===== src/rtl/reaction_timer_ctrl.sv =====
// Reaction-time game controller: random pre-stimulus delay, lamp, then measures the
// player's response in ms (0..999) with false-start detection and a 999 ms timeout.
module reaction_timer_ctrl #(
    parameter int unsigned TICK_DIV     = 50000,
    parameter int unsigned MIN_DELAY_MS = 1000,
    parameter logic [9:0]  RAND_MASK    = 10'h3FF
) (
    input  logic       Clk,
    input  logic       Rst_n,
    input  logic       Start,
    input  logic       Stop,
    output logic [9:0] Binary,
    output logic       Valid,
    output logic       Led,
    output logic       Busy,
    output logic       FalseStart
);

    localparam int unsigned PW = (TICK_DIV > 1) ? $clog2(TICK_DIV) : 1;
    localparam logic [PW-1:0] PRESC_MAX = PW'(TICK_DIV - 1);
    localparam logic [9:0] MS_MAX = 10'd999;

    typedef enum logic [2:0] {StIdle, StDelay, StTiming, StDone, StEarly} state_e;

    state_e        state_q, state_d;
    logic [PW-1:0] presc_q, presc_d;
    logic [15:0]   delay_q, delay_d;
    logic [9:0]    ms_q, ms_d;
    logic [15:0]   lfsr_q, lfsr_d;
    logic [9:0]    binary_q, binary_d;
    logic          valid_q, valid_d;
    logic          led_q, led_d;
    logic          busy_q, busy_d;
    logic          fs_q, fs_d;

    logic        tick;
    logic        lfsr_fb;
    logic [15:0] delay_load;

    assign tick       = (presc_q == PRESC_MAX);
    assign lfsr_fb    = lfsr_q[15] ^ lfsr_q[13] ^ lfsr_q[12] ^ lfsr_q[10];
    assign delay_load = 16'(MIN_DELAY_MS) + {6'd0, lfsr_q[9:0] & RAND_MASK};

    always_comb begin
        state_d  = state_q;
        presc_d  = tick ? '0 : presc_q + PW'(1);
        delay_d  = delay_q;
        ms_d     = ms_q;
        lfsr_d   = {lfsr_q[14:0], lfsr_fb};
        binary_d = binary_q;
        valid_d  = 1'b0;
        led_d    = led_q;
        busy_d   = busy_q;
        fs_d     = fs_q;

        unique case (state_q)
            StIdle, StDone, StEarly: begin
                // Stop is ignored here, so Start alone decides
                if (Start) begin
                    state_d = StDelay;
                    delay_d = delay_load;
                    presc_d = '0;
                    busy_d  = 1'b1;
                    led_d   = 1'b0;
                    fs_d    = 1'b0;
                end
            end
            StDelay: begin
                if (Stop) begin
                    state_d = StEarly;
                    busy_d  = 1'b0;
                    fs_d    = 1'b1;
                end else if (tick) begin
                    if (delay_q <= 16'd1) begin
                        state_d = StTiming;
                        led_d   = 1'b1;
                        ms_d    = '0;
                        presc_d = '0;
                    end else begin
                        delay_d = delay_q - 16'd1;
                    end
                end
            end
            StTiming: begin
                if (Stop) begin
                    state_d  = StDone;
                    binary_d = ms_q;
                    valid_d  = 1'b1;
                    led_d    = 1'b0;
                    busy_d   = 1'b0;
                end else if (tick) begin
                    if (ms_q == MS_MAX) begin
                        state_d  = StDone;
                        binary_d = MS_MAX;
                        valid_d  = 1'b1;
                        led_d    = 1'b0;
                        busy_d   = 1'b0;
                    end else begin
                        ms_d = ms_q + 10'd1;
                    end
                end
            end
            default: state_d = StIdle;
        endcase
    end

    always_ff @(posedge Clk) begin
        if (!Rst_n) begin
            state_q  <= StIdle;
            presc_q  <= '0;
            delay_q  <= '0;
            ms_q     <= '0;
            lfsr_q   <= 16'hACE1;
            binary_q <= '0;
            valid_q  <= 1'b0;
            led_q    <= 1'b0;
            busy_q   <= 1'b0;
            fs_q     <= 1'b0;
        end else begin
            state_q  <= state_d;
            presc_q  <= presc_d;
            delay_q  <= delay_d;
            ms_q     <= ms_d;
            lfsr_q   <= lfsr_d;
            binary_q <= binary_d;
            valid_q  <= valid_d;
            led_q    <= led_d;
            busy_q   <= busy_d;
            fs_q     <= fs_d;
        end
    end

    assign Binary     = binary_q;
    assign Valid      = valid_q;
    assign Led        = led_q;
    assign Busy       = busy_q;
    assign FalseStart = fs_q;

endmodule


===== config.mk =====
export PLATFORM = asap7
export DESIGN_NAME = reaction_timer_ctrl
export DESIGN_NICKNAME = d
export VERILOG_FILES = /design/src/rtl/reaction_timer_ctrl.sv
export SDC_FILE = /design/constraint.sdc
export NUM_CORES = 1
export LEC_CHECK = 0
export BUFFER_PORTS_ARGS = -buffer_cell BUFx2_ASAP7_75t_R
export CELL_PAD_IN_SITES_DETAIL_PLACEMENT = 1
export CELL_PAD_IN_SITES_GLOBAL_PLACEMENT = 1
export CORE_MARGIN = 1
export CORE_UTILIZATION = 40
export CORNER = WC
export CTS_BUF_LIST = BUFx8_ASAP7_75t_R
export DETAILED_ROUTE_END_ITERATION = 8
export GPL_TIMING_DRIVEN = 0
export PLACE_DENSITY = 0.7
export SLEW_MARGIN = 20
export SYNTH_ARGS = -nofsm -noshare
export SYNTH_HDL_FRONTEND = slang
export SYNTH_SLANG_ARGS = --single-unit

===== constraint.sdc =====
# times in ps, capacitances in fF
create_clock -name Clk -period 510 [get_ports Clk]
set_input_delay 76.5 -clock Clk [delete_from_list [all_inputs] [get_ports Clk]]
set_output_delay 76.5 -clock Clk [all_outputs]
set_load 10 [all_outputs]

### After elaboration in Yosys (flattened, before gate mapping)

Cells that the tools add are included.

* register bits: 75
* latch bits: 0
* bits in writable memories: 0
* ROM bits: 0
* bits of input ports: 4
* output and inout bits: 14
* word-level logic and storage cells: 97
* memories kept: 0

* add/sub/neg operators: 4
* $mul: 0
* div/mod/pow operators: 0
* order comparisons: 1
* equality and inequality tests: 19
* shift-type cells: 0
* mux-type cells: 45
* bitwise operators: 3
* reduce and logical (&&, ||, !) cells: 15

Operators by type and width (number)
* 2-to-1 mux 16 bit: 9
* 2-to-1 mux 10 bit: 9
* one-hot mux 16 bit (2 select lines): 2
* 2-to-1 mux 3 bit: 7
* one-hot mux 10 bit (2 select lines): 1
* inequality test 2 bit (second input constant): 9
* adder 16 x 1 -> 16 bit (second input constant): 1
* equality test 16 bit (second input constant): 1
* less-or-equal comparator 16 x 1 -> 1 bit (second input constant): 1
* subtractor 16 x 1 -> 16 bit (second input constant): 1
* AND reduction 5 bit: 3
* AND reduction 7 bit: 2
* 2-to-1 mux 1 bit: 13
* inequality test 3 bit (second input constant): 4
* adder 10 x 10 -> 11 bit (first input constant): 1
* adder 10 x 1 -> 10 bit (second input constant): 1
* equality test 10 bit (second input constant): 1
* one-hot mux 3 bit (3 select lines): 1
* nonzero test 2 bit: 4
* equality test 3 x 2 -> 1 bit (second input constant): 2
* one-hot mux 1 bit (3 select lines): 2
* AND reduction 3 bit: 2
* equality test 3 x 1 -> 1 bit (second input constant): 1
* equality test 3 bit (second input constant): 1
* other kinds (6): 8

### Depth between registers and ports, before layout

Gate-level depths: netlist of run 1.

* depth after elaboration: 6
* depth in mapped cells: 10
* mapped depth without buffers: 6

### Worst setup path after synthesis of run 1

OpenSTA, ideal clock, no wires.

* path type: register to register
* start point: register presc_q[0]
* end point: register ms_q[7]
* library setup time: 27.3 ps
* arrival: 521.1 ps
* required time: 482.7 ps
* setup slack: -38.4 ps
* cell stages (with the launch flop): 9
* path buffers: 2
* period minus slack after synthesis: 548.4 ps
* cell sequence: DFFHQNx1 OR4x2 OR5x1 BUFx6f AOI211x1 OR2x2 AND5x1 OA211x2 BUFx3

* longest elaborated chain between the ends: 3
* elaborated cells between the ends (all ways): 4
* those cells by class: eq/ne (3); reduce/logical (1)

RTL lines
* from (decl): line 26 `logic [PW-1:0] presc_q, presc_d;`
* from (signal assigned): line 121 `presc_q <= presc_d;`
* equality test 16 bit *: line 40 `assign tick = (presc_q == PRESC_MAX);`
* inequality test 2 bit (no line)
* AND reduction 7 bit (no line) *
* to (signal assigned): line 123 `ms_q <= ms_d;`
* to (decl): line 28 `logic [9:0] ms_q, ms_d;`

Mark *: on every way between the ends. The rest lies on a longest branch, timed or not.
A chain may end at the register's enable or synchronous reset.

### Final worst setup path of run 1

* start point: register presc_q[1]
* end point: register presc_q[15]

* longest elaborated chain between the ends: 6
* elaborated cells between the ends (all ways): 8
* those cells by class: add/sub (1); eq/ne (1); mux (6)

RTL lines
* adder 16 x 1 -> 16 bit or equality test 16 bit (tied branches): line 46, 40
* 2-to-1 mux 16 bit: line 46 `presc_d = tick ? '0 : presc_q + PW'(1);`
* 2-to-1 mux 16 bit: line 74 `if (delay_q <= 16'd1) begin`
* 2-to-1 mux 16 bit: line 73 `end else if (tick) begin`
* 2-to-1 mux 16 bit: line 69 `if (Stop) begin`
* one-hot mux 16 bit (2 select lines) *: line 56 `unique case (state_q)`

Marked as above.

==> results.sh, run 1 <==
export IMPL_outcome="complete, but fails checks"
export IMPL_violations="negative setup slack"
export IMPL_worst_slack_ps=-6.48
export IMPL_dieArea_um2=194
export IMPL_drive_gt1_frac=0.384
export IMPL_wl_m2_um=510
export IMPL_yosysWarnings=1
export IMPL_drt_iter0_drc=111
export IMPL_gp_congestion=0.531
export IMPL_synth_cells=452
export IMPL_maxCapViolations=0
export IMPL_cts_sinks=75
export IMPL_clock_fmax_mhz=1940
export IMPL_path_class="flop to flop"
export IMPL_peakVddDrop_mv=2.85
export IMPL_coreArea_um2=138
export IMPL_routed_via_density=6.89
export IMPL_clk_pin_slew_worst_paths_ps=24
export IMPL_hold_path_depth=3
export IMPL_cts_hold_buffers=0
export IMPL_synth_flop_cell="DFFHQNx1"
export IMPL_endpoint_kind="flop"
export IMPL_dp_hpwl_um=807
export IMPL_timing_final_crit_share=1.01
export IMPL_cp_start_kind="flop"
export IMPL_cts_buffers_inserted=9
export IMPL_die_width_um=13.9
export IMPL_layout_common_cells="DFFHQNx1, BUFx2, INVx1"
export IMPL_powerDensity_nw_per_um2=9350
export IMPL_ys_seq_elements=75
export IMPL_dp_cells=554
export IMPL_slew_violations=0
export IMPL_first_pass_iters=3
export IMPL_cts_tree="done"
export IMPL_clockBufferDepth=2
export IMPL_cp_cell_sequence="BUFx3 > OR5x2 > OR5x1 > OR4x1 > OR3x1 > XOR2x2 > AND2x2"
export IMPL_rsz0062_at_grt="yes"
export IMPL_slew_limit_headroom=0.684
export IMPL_hold_viol_final=0
export IMPL_start_util=0.414
export IMPL_finalSetupViolations=5
export IMPL_timing_hold_ws_ps=61.0
export IMPL_wl_m4_um=56
export IMPL_critPathMaxFanout=4
export IMPL_final_nets=512
export IMPL_cp_arrival_ps=578
export IMPL_required_ps=572
export IMPL_clock_latency_ps=78
export IMPL_top_layer="M5"
export IMPL_die_y_um=13.9
export IMPL_reg2reg_depth=7
export IMPL_synth_distinct_cells=35
export IMPL_detail_route_wl_per_cell_um=1.99
export IMPL_grt_pass1_vias=4045
export IMPL_hp_class="primary input to flop"
export IMPL_via_count=4128
export IMPL_min_period_ps=516
export IMPL_root_buffer="BUFx8"
export IMPL_yosysSeqAreaShare=0.383
export IMPL_postRouteAntennaNets=0
export IMPL_drc=0
export IMPL_final_common_cell="DFFHQNx1"
export IMPL_skew_ps=5.17
export IMPL_syn_area_um2=57.0
export IMPL_fin_cells=599
export IMPL_r2r_end="presc_q[15]"
export IMPL_power_leakage_uw=0.850
export IMPL_wl_m3_um=605
export IMPL_grt_max_degree=13
export IMPL_worstHoldEndpoint="state_q[1]"
export IMPL_grt_first_pass_wirelength_um=1900
export IMPL_overflow=0
export IMPL_io_buffers=16
export IMPL_path_delay_family="simple AND/OR/NAND/NOR gates"
export IMPL_worstMarginPinSlew_ps=101
export IMPL_fp_row_count=43
export IMPL_area_delta_synth_final_pct=16.7
export IMPL_n_antenna_cell=0
export IMPL_syn_num_nets=456
export IMPL_wl_um=1190
export IMPL_hold_start="Start"
export IMPL_path_buf_inv=1
export IMPL_async_flop_share=0
export IMPL_groute_usage_overall=0.0755
export IMPL_r2r_setup_slack_ps=-6
export IMPL_syn_avg_cell_area_um2=0.126
export IMPL_num_io_pins=18
export IMPL_r2r_start="presc_q[1]"
export IMPL_cts_htree_levels=3
export IMPL_critPathMaxStageDelay_ps=89
export IMPL_slowest_stage="DFFHQNx1"
==> cell type report <==
class | count | area (um2)
fillers | 936 | 71.4
multi-input cells | 292 | 31.1
flip-flops and latches | 75 | 21.9
repair buffers | 49 | 4.02
well taps | 86 | 2.51
plain buffers | 27 | 2.48
inverters | 54 | 2.36
clock buffers | 11 | 1.92
clock inverters | 5 | 0.335
==> synthesized netlist by cell type, types with 10 or more instances <==
cell       n  area share
AO21x1    24       0.037
BUFx2     23       0.029
INVx1     54       0.041
NAND2x1   32       0.049
DFFHQNx1  75        0.38
OR3x1     22       0.034
OA21x2    27       0.048
AND2x2    28       0.043
OR2x2     13       0.020
AND3x1    34       0.052
NOR2x1    16       0.025
AND4x1    10       0.018
==> layer usage <==
metal / global-route usage / vias to the layer above
M1: - / 1668
M2: 0.167 / 2317
M3: 0.157 / 120
M4: 0.0197 / 23
M5: 0.0218 / 0
M6: 0 / 0
M7: 0 / -
==> where the power goes <==
group / total, uW / switching, uW / leakage, uW / internal (uW)
registers: 196 / 19.8 / 0.202 / 176
logic: 316 / 161 / 0.607 / 154
clock network: 111 / 51.1 / 0.0409 / 59.8
==> metrics by stage <==
step / utilization / cell area [um2] / total power, uW / worst slack [ps] / TNS [ps]
2_1_floorplan: - / 57.2 / 455 / -28.3 / -188
3_3_place_gp: 0.442 / 60.9 / 489 / -51.9 / -868
3_5_place_dp: 0.442 / 60.9 / 490 / -54.9 / -953
4_1_cts: 0.471 / 64.9 / 615 / -13.1 / -36.8
5_1_grt: 0.483 / 66.6 / 644 / -18.8 / -162
6_report: 0.483 / 66.6 / 623 / -6.48 / -15.8
==> repair_timing <==
item | 4_1_cts | 5_1_grt
cloned | 1 | 1
setup endpoints to repair | 33 | 26
pin swaps | 13 | 19
setup buffers | 17 | 14
resized for setup | 8 | 9
==> state kept, by name (all words and copies together), names as in the netlist <==
register	count
Binary	10
Busy	1
FalseStart	1
Led	1
Valid	1
delay_q	16
lfsr_q	16
ms_q	10
presc_q	16
state_q	3
==> cells by family (layout without fill, tap and decap cells) <==
group	after synthesis	after routing	share of synthesized area
AOI/OAI and AO/OA	99	99	0.198
xor gates and xnor gates	12	12	0.0337
buffers and inverters	85	146	0.0867
DFF	75	75	0.383
and+or+nand+nor	181	181	0.298
==> how the worst max path moves through the flow <==
stage | startpoint | endpoint | slack (ps) | cells after the start
final | presc_q[1] | presc_q[15] | -6 | 7
after global routing | presc_q[2] | ms_q[4] | -19 | 9
after CTS | presc_q[0] | ms_q[5] | -13 | 8
after detailed placement | presc_q[0] | ms_q[7] | -55 | 8
after global placement | presc_q[0] | ms_q[7] | -52 | 8
after floorplan | presc_q[0] | ms_q[7] | -28 | 8
==> tightest hold or removal path: stages <==
cell,delay (ps)
BUFx2,27
AO21x1,30
AOI211x1,24
Note: power is estimated with default switching activity, not from simulation.
==> run 2: changes to the inputs <==
--- a/config.mk
+++ b/config.mk
@@ -6,7 +6,7 @@
 export NUM_CORES = 1
 export LEC_CHECK = 0
 export BUFFER_PORTS_ARGS = -buffer_cell BUFx2_ASAP7_75t_R
-export CELL_PAD_IN_SITES_DETAIL_PLACEMENT = 1
+export CELL_PAD_IN_SITES_DETAIL_PLACEMENT = 0
 export CELL_PAD_IN_SITES_GLOBAL_PLACEMENT = 1
 export CORE_MARGIN = 1
 export CORE_UTILIZATION = 40
@@ -14,7 +14,7 @@
 export CTS_BUF_LIST = BUFx8_ASAP7_75t_R
 export DETAILED_ROUTE_END_ITERATION = 8
 export GPL_TIMING_DRIVEN = 0
-export PLACE_DENSITY = 0.7
+export PLACE_DENSITY = 0.68
 export SLEW_MARGIN = 20
 export SYNTH_ARGS = -nofsm -noshare
 export SYNTH_HDL_FRONTEND = slang
==> constraint.sdc (replaced) <==
# times in ps, capacitances in fF
create_clock -name Clk -period 635 [get_ports Clk]
set_input_delay 95.25 -clock Clk [delete_from_list [all_inputs] [get_ports Clk]]
set_output_delay 95.25 -clock Clk [all_outputs]
set_load 10 [all_outputs]
==> results.sh, run 2 (same netlist as run 1, synthesis figures left out) <==
export IMPL_outcome="completed"
export IMPL_wl_m3_um=526
export IMPL_setup_tns_ps=0
export IMPL_detail_route_wl_per_cell_um=1.87
export IMPL_groute_usage_overall=0.0699
export IMPL_drt_iter0_drc=83
export IMPL_drc=0
export IMPL_dieArea_um2=194
export IMPL_skew_ps=5.19
export IMPL_clock_latency_ps=77
export IMPL_wl_m2_um=462
export IMPL_power_leakage_uw=0.773
export IMPL_clock_fmax_mhz=1720
export IMPL_slew_violations=0
export IMPL_timing_hold_ws_ps=67.9
export IMPL_timing_final_crit_share=0.913
export IMPL_multi_input_area_um2=30.2
export IMPL_routed_via_density=6.70
export IMPL_final_common_cell="DFFHQNx1"
export IMPL_cp_start_kind="flop"
export IMPL_postRouteAntennaNets=0
export IMPL_cpMostUsedCell="AND3x1"
export IMPL_hp_class="flop to flop"
export IMPL_cp_arrival_ps=637
export IMPL_io_buffers=16
export IMPL_cts_hold_buffers=0
export IMPL_path_buf_inv=2
export IMPL_clockBufferDepth=2
export IMPL_largest_registers="delay_q (16), lfsr_q (16), presc_q (16)"
export IMPL_grt_pass1_vias=3673
export IMPL_rsz0062_at_grt="no"
export IMPL_cts_buffers_inserted=9
export IMPL_cts_htree_levels=3
export IMPL_slowest_stage="DFFHQNx1"
export IMPL_dp_hpwl_um=775
export IMPL_start_util=0.414
export IMPL_min_period_ps=580
export IMPL_wl_m4_um=59
export IMPL_postLayoutCoreUtil=0.455
export IMPL_die_y_um=13.9
export IMPL_fp_row_count=43
export IMPL_seq_area_um2=21.9
export IMPL_critPathMaxStageDelay_ps=107
export IMPL_num_io_pins=18
export IMPL_overflow=0
export IMPL_nFillCells=718
export IMPL_cts_sinks=75
export IMPL_clk_pin_slew_worst_paths_ps=24
export IMPL_root_buffer="BUFx8"
export IMPL_wl_um=1070
export IMPL_grt_max_degree=13
export IMPL_area_delta_synth_final_pct=10.1
export IMPL_die_width_um=13.9
export IMPL_finalSetupViolations=0
export IMPL_worstMarginPinSlew_ps=118
export IMPL_final_nets=483
export IMPL_powerDensity_nw_per_um2=7500
export IMPL_layout_common_cells="DFFHQNx1, INVx1, BUFx2"
export IMPL_path_delay_family="simple AND/OR/NAND/NOR gates"
export IMPL_critPathMaxFanout=10
export IMPL_required_ps=692
export IMPL_cts_tree="done"
export IMPL_cp_cell_sequence="OR4x2 > OR5x1 > BUFx6f > OAI21x1 > AND3x1 > BUFx3 > AND3x1 > OA21x2"
export IMPL_endpoint_kind="flop"
export IMPL_postLayoutCellArea_um2=62.8
export IMPL_power_uw=471
export IMPL_peakVddDrop_mv=2.21
export IMPL_cts_resized=0
export IMPL_maxCapViolations=0
export IMPL_gp_congestion=0.544
export IMPL_hold_viol_final=0
export IMPL_n_antenna_cell=0
export IMPL_via_count=3814
export IMPL_grt_first_pass_wirelength_um=1750
export IMPL_postCtsSetupBuffers=0
export IMPL_slew_limit_headroom=0.632
export IMPL_path_class="flop to flop"
export IMPL_post_dp_cell_area_um2=60.7
export IMPL_first_pass_iters=4
export IMPL_coreArea_um2=138
export IMPL_drive_gt1_frac=0.331
run 2: final timing paths:
| path | endpoint | start | slack [ps] | depth (start not counted) |
|---|---|---|---|---|
| worst max-delay path | delay_q[8] | presc_q[0] | 55 | 8 |
| worst min-delay path | lfsr_q[15] | lfsr_q[14] | 68 | 1 |
| worst max register to register | delay_q[8] | presc_q[0] | 55 | 8 |
| worst min register to register | lfsr_q[15] | lfsr_q[14] | 68 | 1 |
run 2: layout make-up:
type                       count  area share
timing repair buffer          16      0.0186
inverter                      54      0.0376
sequential                    75       0.348
buffer                        31      0.0411
multi-input combinational    292       0.481
clock buffer                  10      0.0278
tap                           86      0.0399
clock inverter                 5     0.00580
run 2: through the flow:
step                      setup WS [ps]  instances
after floorplan                    86.6        452
after global placement             60.2        554
after detailed placement           58.9        554
after CTS                          57.6        569
after global routing               37.2        569
final                              55.2        569
run 2: power by group:
group	switching (uW)	total, uW	internal, uW
registers	16.8	158	141
clock network	40.0	84.3	44.2
logic	121	229	108
run 2: metal layers:
layer,GRT usage,part of all wire,vias up
M1,-,-,1610
M2,0.160,0.43,2058
M3,0.140,0.49,129
M4,0.0211,0.055,17
M5,0.0182,0.016,0
M6,0,0,0
M7,0,0,-
